**config.mk**
```make
export PLATFORM = asap7
export DESIGN_NAME = pc_fetch_unit
export DESIGN_NICKNAME = d
export VERILOG_FILES = /design/src/rtl/pc_pkg.sv /design/src/rtl/next_pc_mux.sv /design/src/rtl/pc_fetch_unit.sv
export SDC_FILE = /design/constraint.sdc
export NUM_CORES = 1
export LEC_CHECK = 0
export BUFFER_PORTS_ARGS = -buffer_cell BUFx3_ASAP7_75t_R
export CAP_MARGIN = 5
export CORE_MARGIN = 1
export CORE_UTILIZATION = 35
export CORNER = TC
export CTS_CLUSTER_DIAMETER = 25
export CTS_CLUSTER_SIZE = 40
export DETAILED_ROUTE_END_ITERATION = 6
export GPL_TIMING_DRIVEN = 0
export SLEW_MARGIN = 20
export SYNTH_ARGS = -nofsm -noshare
export SYNTH_HDL_FRONTEND = slang
export SYNTH_SLANG_ARGS = --single-unit
```
**constraint.sdc**
```tcl
# times in ps, capacitances in fF
create_clock -name clk -period 315 [get_ports clk]
set_input_delay 15.75 -clock clk [delete_from_list [all_inputs] [get_ports clk]]
set_output_delay 15.75 -clock clk [all_outputs]
set_load 10 [all_outputs]
```
**src/rtl/pc_pkg.sv**
```systemverilog
// Shared encodings for the PC fetch stage: core sequencing states and
// the next-PC source select codes used by next_pc_mux.
package pc_pkg;

    // Fetch-stage sequencing states
    typedef enum logic [1:0] {
        BOOT  = 2'd0,
        RUN   = 2'd1,
        HALT  = 2'd2,
        FAULT = 2'd3
    } pcState_t;

    // Next-PC source select
    typedef enum logic [1:0] {
        SEL_HOLD = 2'd0,
        SEL_SEQ  = 2'd1,
        SEL_BR   = 2'd2,
        SEL_JMP  = 2'd3
    } nextPcSel_t;

    // Priority: stall and halt both hold the PC, then jump, then branch, then sequential
    function automatic nextPcSel_t selectNextPc(
        input logic stall,
        input logic halt,
        input logic jump,
        input logic branchTaken
    );
        if (stall || halt) begin
            return SEL_HOLD;
        end else if (jump) begin
            return SEL_JMP;
        end else if (branchTaken) begin
            return SEL_BR;
        end
        return SEL_SEQ;
    endfunction

endpackage

```
**src/rtl/next_pc_mux.sv**
```systemverilog
// Combinational next-PC selection: builds pc+1, the jump target
// (upper bits of pc+1 concatenated with the instruction jump field) and
// picks the highest-priority source. Assumes JUMP_W < WIDTH.
module next_pc_mux
    import pc_pkg::*;
#(
    parameter int WIDTH  = 32,
    parameter int JUMP_W = 26
) (
    input  logic [WIDTH-1:0]  pc,
    input  logic              stall,
    input  logic              halt,
    input  logic              jump,
    input  logic              branchTaken,
    input  logic [WIDTH-1:0]  pcBranch,
    input  logic [JUMP_W-1:0] jumpTarget,
    output logic [WIDTH-1:0]  pcPlus1,
    output logic [WIDTH-1:0]  nextPc,
    output nextPcSel_t        sel
);

    logic [WIDTH-1:0] jumpPc;

    assign pcPlus1 = pc + {{(WIDTH-1){1'b0}}, 1'b1};
    assign jumpPc  = {pcPlus1[WIDTH-1:JUMP_W], jumpTarget};
    assign sel     = selectNextPc(stall, halt, jump, branchTaken);

    // Route the selected source; hold reflects the current PC back
    always_comb begin
        nextPc = pc;
        case (sel)
            SEL_SEQ:  nextPc = pcPlus1;
            SEL_BR:   nextPc = pcBranch;
            SEL_JMP:  nextPc = jumpPc;
            default:  nextPc = pc;
        endcase
    end

endmodule

```
**src/rtl/pc_fetch_unit.sv**
```systemverilog
// Program-counter stage: state register (BOOT/RUN/HALT/FAULT), PC
// register, fetch counter and optional instruction-memory bound check.
// Optional feature: define PC_BOUND_CHECK_EN to trap next PCs >= IMEM_DEPTH
// into the sticky FAULT state; without it the PC wraps freely and fault=0.
module pc_fetch_unit
    import pc_pkg::*;
#(
    parameter int               WIDTH      = 32,
    parameter logic [WIDTH-1:0] RESET_PC   = '0,
    parameter int               JUMP_W     = 26,
    parameter int               IMEM_DEPTH = 64
) (
    input  logic              clk,
    input  logic              reset,
    input  logic              stall,
    input  logic              branch_taken,
    input  logic [WIDTH-1:0]  pc_branch_in,
    input  logic              jump,
    input  logic [JUMP_W-1:0] jump_target,
    input  logic              halt,
    output logic [WIDTH-1:0]  pc_out,
    output logic [WIDTH-1:0]  pc_plus1_out,
    output logic              fetch_valid,
    output logic              halted,
    output logic              fault,
    output logic [31:0]       fetch_count
);

    pcState_t         state;
    pcState_t         stateNext;
    logic [WIDTH-1:0] pcReg;
    logic [WIDTH-1:0] pcNext;
    logic [31:0]      countReg;
    logic [31:0]      countNext;
    logic [WIDTH-1:0] muxNextPc;
    nextPcSel_t       muxSel;
    logic             outOfRange;

    next_pc_mux #(
        .WIDTH (WIDTH),
        .JUMP_W(JUMP_W)
    ) uNextPcMux (
        .pc         (pcReg),
        .stall      (stall),
        .halt       (halt),
        .jump       (jump),
        .branchTaken(branch_taken),
        .pcBranch   (pc_branch_in),
        .jumpTarget (jump_target),
        .pcPlus1    (pc_plus1_out),
        .nextPc     (muxNextPc),
        .sel        (muxSel)
    );

`ifdef PC_BOUND_CHECK_EN
    localparam logic [WIDTH-1:0] IMEM_LIMIT = WIDTH'(IMEM_DEPTH);
    assign outOfRange = (muxNextPc >= IMEM_LIMIT);
    assign fault      = (state == FAULT);
`else
    logic unusedImemDepth;
    assign unusedImemDepth = (IMEM_DEPTH != 0);
    assign outOfRange      = 1'b0;
    assign fault           = 1'b0;
`endif

    // State, PC and counter registers; reset is asynchronous and overrides any state
    always_ff @(posedge clk or posedge reset) begin
        if (reset) begin
            state    <= BOOT;
            pcReg    <= RESET_PC;
            countReg <= '0;
        end else begin
            state    <= stateNext;
            pcReg    <= pcNext;
            countReg <= countNext;
        end
    end

    // Sequencing: inputs only matter in RUN; HALT and FAULT freeze everything
    always_comb begin
        stateNext = state;
        pcNext    = pcReg;
        countNext = countReg;
        case (state)
            BOOT: stateNext = RUN;
            RUN: begin
                if (muxSel == SEL_HOLD) begin
                    // halt during stall is ignored and re-sampled once stall drops
                    if (halt && !stall) begin
                        stateNext = HALT;
                    end
                end else if (outOfRange) begin
                    stateNext = FAULT;
                end else begin
                    pcNext    = muxNextPc;
                    countNext = countReg + 32'd1;
                end
            end
            HALT:    stateNext = HALT;
            FAULT:   stateNext = FAULT;
            default: stateNext = BOOT;
        endcase
    end

    assign pc_out      = pcReg;
    assign fetch_count = countReg;
    assign fetch_valid = (state == RUN) && !stall;
    assign halted      = (state == HALT);

endmodule

```
; Yosys cells after proc, flatten, opt, wreduce, memory -nomap -nowiden
; Index checks and enable logic that the tools add are counted.
[totals]
regBits = 66
in_bits = 64
out_inout_bits = 99
word_cells = 35
[op_classes]
n_addsub = 2
n_reduce_logical = 10
mux = 11
n_bitwise = 1
eq_ne = 8
[ops]
columns = op, count
row1 = $pmux 32 s3, 1
row2 = $add 32x1->32 const B, 2
row3 = $mux 2, 6
row4 = $eq 2x2->1 const B, 4
row5 = $pmux 2 s4, 1
row6 = $eq 2x1->1 const B, 2
row7 = $logic_not 2->1, 2
row8 = $ne 2x2->1 const B, 2
row9 = $reduce_and 2->1, 2
row10 = $mux 1, 3
row11 = $reduce_and 3->1, 1
row12 = $reduce_bool 3->1, 1
row13 = $logic_and 1x1->1, 2
row14 = $logic_not 1->1, 1
row15 = $logic_or 1x1->1, 1
row16 = $not 1->1, 1

; Longest topological paths before layout
; Gate-level depths: netlist (run 1).
[depth]
ltp_word = 7
depth_mapped = 7
depth_no_buf = 5

; By module
; From an unflattened synthesis (run 1), not the netlist that was laid out.
[unflattened]
cells_unflattened = 579
area_unflattened_um2 = 75.481
[by_module_without_submodules]
columns = module, seq_area_each_um2, cells_per_inst, area_each_um2, n_inst
row1 = pc_fetch_unit, 25.019, 311, 46.350, 1
row2 = next_pc_mux, 0.000, 268, 29.131, 1

; Worst setup path after synthesis (run 1)
; OpenSTA, ideal clock, no wires.
[synth_timing]
path_type = reg-to-output
start = reg pcReg[0] (netlist: pc_out[0])
end = out pc_plus1_out[31]
path_buffers = 1
stages_incl_launch_ff = 7
required_ps = 299.2
t_arrival_ps = 374.2
slack_ps = -74.9
path_cell_list = DFFASRHQNx1 > OR5x1 > BUFx3 > OR3x1 > OR5x1 > NOR2x1 > XNOR2x2
[synth_via]
elab_chain_len = 1
[synth_rtl]
columns = element, line_no
row1 = start: declaration, pc_fetch_unit.sv:31  ; logic [WIDTH-1:0] pcReg;
row2 = start signal: assignment, pc_fetch_unit.sv:74  ; pcReg <= pcNext;
row3 = $add 32x1->32, next_pc_mux.sv:24  ; assign pcPlus1 = pc + {{(WIDTH-1){1'b0}}, 1'b1};
row4 = end: declaration, pc_fetch_unit.sv:22  ; output logic [WIDTH-1:0] pc_plus1_out,
; Every way passes these cells.

; Final worst setup path (run 1)
[layout_timing]
start = reg pcReg[14] (netlist: pc_out[14])
end = out pc_plus1_out[31]
; Same word-level chain as after synthesis.

==> reports/metrics.cfg, run 1 <==
[outcome]
status=finished, violations left
failed_checks=setup timing

[power]
p_per_area_mw_per_mm2=11700
peakVddDrop_mv=3.00
leakagePower_nw=90.5
total_power_mw=1.12

[setup_path]
required_ps=299
setup.worst_path.end=pc_plus1_out[31]
crit_start=pc_out[14]
rr_startpoint=pc_out[14]
r2r_end=pc_out[31]
critical_path_class=reg2out
path_max_fanout=7
reg2reg_depth=7
arrival_ps=381
r2r_slack_ps=-29
end_kind=output port
worstSetupStartpointType=register

[synth]
netlist_area_um2=63.4
yosys.area.top_type=DFFASRHQNx1
synth_common_cells=INVx1, DFFASRHQNx1, XNOR2x2
postSynthAreaPerCell_um2=0.139
synth_area_leaders=DFFASRHQNx1, XNOR2x2, OA21x2
post-synth-top-count-cell=INVx1
yosysUniqueCellTypes=32
yosys_warnings=1
synth_top_flop_cell=DFFASRHQNx1
ys_seq_area_frac=0.394
async_flop_share=1.00
yosys.area.top_type_share=0.394
synth_cells=457
ys_ff_latch=66

[routing]
drc=0
vias=5854
wl_um=1880
vias_per_cell=6.58
antenna_left=0
drt_iter0_drc=136
routedWlPerCell_um=2.11
drtPass1Iterations=5

[placed_design]
port_buffers=161
place.gp.congestion=0.578
place_hpwl_um=1370
pre_cts_slack_ps=-63.1
postPlaceCellArea_um2=83.7

[layout]
final_core_util=0.540
layout-drive-gt1-share=0.526
antennaDiodeCount=0
final_nets=850
final_cell_area_um2=95.7
area_growth_pct=50.9

[timing]
worstMarginPinSlew_ps=117
rsz0062_at_grt=yes
skew_ps=4.40
clock.fmax_ghz=2.52
hold_violations=0
setup_viol=33
slew-limit-headroom=0.635
period_needed_ps=396
final.setup.worst_slack_ps=-81.4
slew_viol_final=0
timing.final.crit_share=1.26
finalSetupTns_ps=-1436

[floorplanning]
dieArea_um2=239
io_pins=163
rows=49
start_util=0.358
coreArea_um2=177
die_w_um=15.5
die_h_um=15.5

[clocking]
cts_tree=done
cts_buffers=9
cts_root_buf=BUFx4
h-tree-depth=3
clk_pin_slew_worst_paths_ps=22
clk_path_buf_depth=2
clk_latency_ps=63
clkSinkCount=66

[grt]
grt_start_max_net_pins=35
grt_pass1_wl_um=2820
grtUsageTotal=0.0919
grt_pass1_vias=5510
overflow=0

[flow_run]
cap_violations=0

[hold_path]
hold_path.class=in2reg

==> worst min-delay path by stage <==
stage,start,endpoint,depth (start not counted)
6_report,halt,state[0],4
5_1_grt,halt,state[0],4
4_1_cts,pc_branch_in[2],pc_out[2],3
3_5_place_dp,reset,fetch_count[6],2
3_3_place_gp,halt,state[1],2
2_1_floorplan,halt,state[1],1
==> stage by stage <==
step | std cells | hold WS (ps)
2_1_floorplan | 522 | 23.7
3_3_place_gp | 781 | 42.6
3_5_place_dp | 782 | 40.4
4_1_cts | 871 | 0.380
5_1_grt | 889 | 0.169
6_report | 889 | 2.99
==> final cells by class <==
type                    instances  area (µm²)
clock buffers                  13        1.55
tie cells                      67        2.93
clock inverters                 3       0.248
flip-flops and latches         66        25.0
plain buffers                  22        1.79
multi-input cells             291        33.6
fillers                       950        81.4
repair buffers                255        24.4
inverters                      74        3.30
well taps                      98        2.86
==> state kept, by name, indices dropped and copies added (netlist names) <==
register     cells
fetch_count     32
pc_out          32
state            2
==> power breakdown <==
| group | internal, mW | switching, mW | leakage [nW] | total, mW |
|---|---|---|---|---|
| combinational | 0.242 | 0.402 | 76.8 | 0.644 |
| sequential | 0.253 | 0.0348 | 11.5 | 0.287 |
| clock | 0.0929 | 0.0950 | 2.21 | 0.188 |
==> critical path: stages (launching register included) <==
cell         delay (ps)
DFFASRHQNx1          73
OR2x2                40
OR4x1                44
BUFx6f               22
OR5x1                55
NOR2x1               19
XNOR2x2              39
BUFx6f               23
==> cell families (layout without fill, tap and decap cells) <==
group | Yosys count | in the layout | synth area share
AO/OA/AOI/OAI | 119 | 119 | 0.217
buffers and inverters | 98 | 367 | 0.0791
XOR/XNOR | 49 | 49 | 0.124
flip-flops | 66 | 66 | 0.394
other | 2 | 67 | 0.00138
AND/OR/NAND/NOR | 123 | 123 | 0.184
==> layer usage <==
layer | track usage | vias to the layer above | routed length [µm]
M1 | - | 2168 | -
M2 | 0.198 | 3199 | 682
M3 | 0.186 | 386 | 907
M4 | 0.0272 | 101 | 181
M5 | 0.0386 | 0 | 107
M6 | 0 | 0 | 0
M7 | 0 | - | 0
==> placed cells by master, fill, tap and decap left out, types with 9 or more instances in the layout <==
cell | Yosys | final
OA21x2 | 36 | 36
AND2x2 | 20 | 17
OR3x1 | 29 | 28
INVx1 | 74 | 72
BUFx4 | 0 | 9
TIEHIx1 | 1 | 66
XNOR2x2 | 48 | 48
DFFASRHQNx1 | 66 | 66
AO21x1 | 27 | 27
OR2x2 | 10 | 9
NOR2x1 | 13 | 12
BUFx3 | 2 | 186
AO221x1 | 22 | 22
BUFx6f | 0 | 27
BUFx2 | 22 | 56
OR5x1 | 10 | 10
OR4x1 | 21 | 21
OAI21x1 | 10 | 10
==> timing repair <==
action / in CTS / in global routing
gates cloned: 0 / 1
hold endpoints to repair: 51 / 3
hold buffers: 35 / 3
endpoints found under the setup margin: 58 / 52
setup buffers: 38 / 19
pin swaps: 30 / 29
gates resized for setup: 70 / 15
No activity file was read; power rests on OpenSTA's default activity.
==> inputs of run 2 (changes only) <==
--- a/config.mk
+++ b/config.mk
@@ -17,4 +17,6 @@
 export SLEW_MARGIN = 20
 export SYNTH_ARGS = -nofsm -noshare
 export SYNTH_HDL_FRONTEND = slang
+export SYNTH_HIERARCHICAL = 1
+export SYNTH_MINIMUM_KEEP_SIZE = 0
 export SYNTH_SLANG_ARGS = --single-unit
==> reports/metrics.cfg, run 2 <==
[synth]
yosysUniqueCellTypes=39  ; +22%
yosys.area.top_type_share=0.331  ; -0.0630
ys_ff_latch=66  ; unchanged
postSynthAreaPerCell_um2=0.130  ; -6.1%
synth_common_cells=INVx1, DFFASRHQNx1, OA21x2
synth_cells=579  ; +27%
yosys_warnings=33  ; +32
ys_seq_area_frac=0.331  ; -0.0630
netlist_area_um2=75.5  ; +19%
async_flop_share=1.00  ; unchanged
synth_area_leaders=DFFASRHQNx1, XNOR2x2, OA21x2
yosys.area.top_type=DFFASRHQNx1
post-synth-top-count-cell=INVx1
synth_top_flop_cell=DFFASRHQNx1

[layout]
final_core_util=0.517  ; -0.0238
instances_no_fill=1016  ; +14%
layout.area.seq_um2=25.0  ; unchanged
final_nets=967  ; +14%
mostFrequentLayoutCell=BUFx3
mostFrequentLayoutCells=BUFx3, DFFASRHQNx1, TIEHIx1, INVx1, OA21x2
layout-drive-gt1-share=0.546  ; +0.0203
multiInputGateArea_um2=45.6  ; +36%
antennaDiodeCount=0  ; unchanged
fill_cells=1177  ; +24%
area_growth_pct=46.0

[setup_path]
crit_top_cell=BUFx6f
critical_path_class=reg2out
path_max_fanout=7  ; unchanged
rr_startpoint=pc_out[2]
reg2reg_depth=11  ; +4
path_delay_family=simple AND/OR/NAND/NOR gates
cp_slowest_cell=DFFASRHQNx1
critical_path_buf_inv_count=4  ; +2
worstSetupStartpointType=register
r2r_end=pc_out[15]
required_ps=299  ; about the same
end_kind=output port
r2r_slack_ps=-33  ; -3 ps
slowest_delay_ps=74  ; about the same
arrival_ps=353  ; -28 ps
crit_chain=INVx3 -> AND4x1 -> BUFx6f -> AND2x4 -> BUFx6f -> AND4x2 -> XNOR2x2 -> BUFx6f

[hold_path]
hold_depth=5  ; +1
whs_endpoint=state[1]
hold_path.class=in2reg
min_from=halt

[grt]
grt_start_max_net_pins=29  ; -17%
overflow=0  ; unchanged
grtUsageTotal=0.101  ; +0.00938
grt_pass1_wl_um=3600  ; +28%
grt_pass1_vias=6705  ; +22%

[timing]
finalSetupTns_ps=-1241  ; +195 ps
rsz0062_at_grt=yes
hold_violations=0  ; unchanged
final.setup.worst_slack_ps=-53.6  ; +27.9 ps
clock.fmax_ghz=2.71  ; +7.6%
setup_viol=38  ; +15%
worstMarginPinSlew_ps=62.3  ; -54.6 ps
slew_viol_final=0  ; unchanged
period_needed_ps=369  ; -27.9 ps
slew-limit-headroom=0.805  ; +0.171
timing.final.crit_share=1.17  ; -0.0885
skew_ps=4.33  ; -0.0635 ps

[routing]
drc=0  ; unchanged
wl_um=2370  ; +26%
vias_per_cell=6.93  ; +5.2%
routedWlPerCell_um=2.33  ; +10%
vias=7039  ; +20%
drtPass1Iterations=4  ; -1
dr_wl_m3_um=1170  ; +29%
antenna_left=0  ; unchanged
wl_m2_um=842  ; +23%
drt_iter0_drc=118  ; -13%
wl_m4_um=259  ; +43%

[placed_design]
place_hpwl_um=1740  ; +27%
port_buffers=161  ; unchanged
pre_cts_slack_ps=-62.0  ; +1.13 ps
placed_cells=915  ; +17%
place.gp.congestion=0.587  ; +1.5%

[outcome]
failed_checks=setup timing
status=finished, violations left

[power]
p_sw_frac=0.432  ; -0.0429
peakVddDrop_mv=2.04  ; -32%
pwr-share-comb=0.509  ; -0.066
clockPowerShare=0.211  ; +0.043
p_per_area_mw_per_mm2=7940  ; -32%
p_int_mw=0.497  ; -15%
switchingPower_mw=0.378  ; -29%
total_power_mw=0.875  ; -22%
leakagePower_nw=97.5  ; +7.8%
p_seq_frac=0.280  ; +0.023

[floorplanning]
coreArea_um2=213  ; +20%
die_w_um=16.7  ; +7.9%
dieArea_um2=278  ; +16%
die_h_um=16.7  ; +7.9%
start_util=0.354  ; -0.00420
io_pins=163  ; unchanged
rows=54  ; +10%

[clocking]
cts_buffers=9  ; unchanged
clkSinkCount=66  ; unchanged
h-tree-depth=3  ; unchanged
clk_path_buf_depth=2  ; unchanged
cts_root_buf=BUFx4
cts_tree=done
clk_pin_slew_worst_paths_ps=24  ; about the same
clk_latency_ps=65  ; about the same

[flow_run]
cap_violations=0  ; unchanged

-- run 2: changes by cell type in the layout (fill, tap and decap cells not counted), sizes merged, moves of 4 or more --
cell   previous run  this run
XOR2              1        11
OA21             36        49
AND4              0        24
AO22              4        19
OR4              21        17
AND3              8        19
NAND2             8        47
AND5              0        11
OR3              29        21
BUF             290       294
INV              77        94
-- run 2: power groups by stage --
stage               clock, mW  combinational (mW)  sequential, mW
global route            0.194               0.458           0.246
finish                  0.185               0.445           0.245
floorplan                   0               0.292           0.251
detailed placement          0               0.388           0.253
CTS                     0.186               0.436           0.245
global placement            0               0.384           0.253
-- run 2: cells by family (layout without fill, tap and decap cells) --
logic type	after synthesis	count (layout)	share of synthesized area
simple gates	194	194	0.252
flops	66	66	0.331
compound gates	137	137	0.207
other cells	2	67	0.00116
xor+xnor	56	56	0.119
buf+inv	124	388	0.0883
-- run 2: stage by stage --
step                      area (µm²)  hold slack (ps)
final                            110             4.91
after global routing             110             3.73
after CTS                        108            0.806
after detailed placement        97.8             28.5
after global placement          97.2             51.6
after floorplan                 79.9             30.7
-- run 2: worst min-delay path, delay by kind of cell --
family        cells  cell delay (ps)
simple gates      2               27
buf+inv           3               42
-- run 2: timing repair --
item                                    4_1_cts  5_1_grt
hold buffers                                  5        0
cloned                                        1        0
pin swaps                                    22       22
gates resized for setup                      84        4
setup buffers                                60       24
hold endpoints to repair                     67        0
endpoints found under the setup margin       47       54
-- run 2: worst max-delay path by stage --
stage / slack (ps) / to / cells past startpoint / start
6_report: -54 / pc_plus1_out[30] / 8 / pc_out[0]
5_1_grt: -61 / pc_plus1_out[30] / 8 / pc_out[0]
4_1_cts: -53 / pc_plus1_out[30] / 8 / pc_out[2]
3_5_place_dp: -62 / fetch_count[27] / 11 / stall
3_3_place_gp: -63 / fetch_count[31] / 11 / stall
2_1_floorplan: -43 / pc_out[20] / 8 / pc_out[9]
-- run 2: per-layer routing --
layer	track usage	share of wire	vias up
M4	0.0363	0.11	94
M6	0	0	0
M5	0.0308	0.040	0
M2	0.218	0.36	3845
M3	0.209	0.49	506
M1	-	-	2594
M7	0	0	-
-- run 2: final cells by class --
class / count / area share
Clock inverter: 5 / 0.00397
Timing Repair Buffer: 252 / 0.222
Buffer: 31 / 0.0258
Multi-Input combinational cell: 387 / 0.414
Clock buffer: 11 / 0.0118
Sequential cell: 66 / 0.227
Tap cell: 108 / 0.0286
Tie cell: 67 / 0.0266
Inverter: 89 / 0.0401
==> inputs of run 3 (changes only) <==
--- a/config.mk
+++ b/config.mk
@@ -7,6 +7,7 @@
 export LEC_CHECK = 0
 export BUFFER_PORTS_ARGS = -buffer_cell BUFx3_ASAP7_75t_R
 export CAP_MARGIN = 5
+export CORE_ASPECT_RATIO = 0.9
 export CORE_MARGIN = 1
 export CORE_UTILIZATION = 35
 export CORNER = TC
==> reports/metrics.cfg, run 3 (synthesis results as in run 2) <==
[setup_path]
arrival_ps=352  ; about the same
critical_path_class=reg2out
path_max_fanout=5  ; -2
worstSetupStartpointType=register
reg2reg_depth=9  ; -2
required_ps=299  ; about the same
end_kind=output port

[clocking]
cts_buffers=9  ; unchanged
clk_latency_ps=66  ; about the same
cts_tree=done
h-tree-depth=3  ; unchanged
clkSinkCount=66  ; unchanged
cts_root_buf=BUFx4
clk_pin_slew_worst_paths_ps=25  ; +2 ps
clk_path_buf_depth=2  ; unchanged

[timing]
holdWs_ps=2.68  ; -2.23 ps
timing.final.crit_share=1.17  ; -0.00285
final.setup.worst_slack_ps=-52.7  ; +0.897 ps
period_needed_ps=368  ; -0.897 ps
skew_ps=5.20  ; +0.869 ps
hold_violations=0  ; unchanged
setup_viol=38  ; unchanged
worstMarginPinSlew_ps=90.1  ; +27.8 ps
slew-limit-headroom=0.718  ; -0.0869
slew_viol_final=0  ; unchanged
clock.fmax_ghz=2.72  ; +0.24%
rsz0062_at_grt=yes

[hold_path]
hold_depth=5  ; unchanged
hold_path.class=in2reg

[power]
switchingPower_mw=0.381  ; +0.76%
peakVddDrop_mv=2.39  ; +17%
p_per_area_mw_per_mm2=7930  ; -0.14%
p_int_mw=0.490  ; -1.3%
p_sw_frac=0.437  ; +0.00513
leakagePower_nw=96.7  ; -0.91%
p_seq_frac=0.281  ; about the same
pwr-share-comb=0.514  ; +0.005
total_power_mw=0.871  ; -0.42%
clockPowerShare=0.205  ; -0.006

[routing]
vias_per_cell=7.05  ; +1.8%
drtPass1Iterations=4  ; unchanged
wl_um=2440  ; +3.0%
drc=0  ; unchanged
vias=7094  ; +0.78%
drt_iter0_drc=136  ; +15%
routedWlPerCell_um=2.42  ; +4.1%
antenna_left=0  ; unchanged

[outcome]
failed_checks=setup timing
status=finished, violations left

[grt]
grt_start_max_net_pins=31  ; +6.9%
grt_pass1_vias=6565  ; -2.1%
overflow=0  ; unchanged
grtUsageTotal=0.105  ; +0.00386
grt_pass1_wl_um=3610  ; +0.25%

[placed_design]
place_hpwl_um=1790  ; +2.7%
pre_cts_slack_ps=-62.5  ; -0.480 ps
port_buffers=161  ; unchanged
place.gp.congestion=0.559  ; -4.8%
postPlaceCellArea_um2=97.7  ; -0.18%

[floorplanning]
coreArea_um2=213  ; -0.33%
rows=51  ; -5.6%
io_pins=163  ; unchanged
die_w_um=17.5  ; +4.8%
start_util=0.355  ; +0.00116
dieArea_um2=278  ; about the same
die_h_um=15.9  ; -4.5%

[flow_run]
cap_violations=0  ; unchanged

[layout]
multiInputGateArea_um2=45.9  ; +0.64%
layout.area.seq_um2=25.0  ; unchanged
final_cell_area_um2=110  ; -0.28%
area_growth_pct=45.6
mostFrequentLayoutCells=BUFx3, DFFASRHQNx1, TIEHIx1, INVx1, OA21x2
fill_cells=1187  ; +0.85%
final_nets=963  ; -0.41%
antennaDiodeCount=0  ; unchanged
layout-drive-gt1-share=0.546  ; about the same
mostFrequentLayoutCell=BUFx3

==> run 3: worst paths after layout <==
check                      startpoint               end  slack [ps]
setup reg to reg            pc_out[9]        pc_out[27]         -18
min in group asynchronous       reset   fetch_count[26]           5
hold reg to reg              state[1]          state[1]          55
setup / recovery            pc_out[0]  pc_plus1_out[30]         -53
max in group asynchronous       reset        pc_out[27]         272
hold / removal                   halt          state[1]           3
==> run 3: power groups by stage <==
| stage | registers (mW) | logic, mW | clock network, mW |
|---|---|---|---|
| 4_1_cts | 0.245 | 0.434 | 0.180 |
| 5_1_grt | 0.246 | 0.460 | 0.189 |
| 3_3_place_gp | 0.253 | 0.385 | 0 |
| 6_report | 0.245 | 0.448 | 0.179 |
| 2_1_floorplan | 0.251 | 0.292 | 0 |
| 3_5_place_dp | 0.253 | 0.389 | 0 |
==> run 3: final cells by class <==
cell class                 count  area share
sequential                    66       0.228
clock inverter                 5     0.00411
multi-input combinational    387       0.418
buffer                        31      0.0260
tap                          102      0.0271
clock buffer                  11      0.0109
timing repair buffer         248       0.220
inverter                      89      0.0403
tie                           67      0.0267
==> run 3: what timing repair did <==
item                                    CTS  global route
setup buffers                            59            22
endpoints found under the setup margin   45            49
gates resized for setup                  71            24
gates cloned                              2             0
pin swaps                                18            27
endpoints found under the hold margin    67             0
hold buffers                              5             0
==> run 3: routing by layer <==
| layer | part of all wire | GRT usage | wire [µm] | up-vias |
|---|---|---|---|---|
| M1 | - | - | - | 2585 |
| M2 | 0.35 | 0.223 | 847 | 3879 |
| M3 | 0.49 | 0.213 | 1180 | 515 |
| M4 | 0.12 | 0.0428 | 297 | 115 |
| M5 | 0.045 | 0.0339 | 109 | 0 |
| M6 | 0 | 0 | 0 | 0 |
| M7 | 0 | 0 | 0 | - |
==> run 3: per-stage QoR <==
stage | setup TNS, ps | instances | utilization
after floorplan | -441 | 644 | -
after global placement | -2962 | 907 | 0.456
after detailed placement | -2838 | 909 | 0.459
after CTS | -1094 | 987 | 0.502
after global routing | -1538 | 1006 | 0.517
final | -1188 | 1006 | 0.517
==> run 3: worst max-delay path: stages (launching register included) <==
cell and delay, ps:
DFFASRHQNx1 74, INVx3 13, AND4x1 33, BUFx6f 22
AND2x4 23, BUFx6f 19, AND4x2 37, XNOR2x2 39
BUFx6f 23
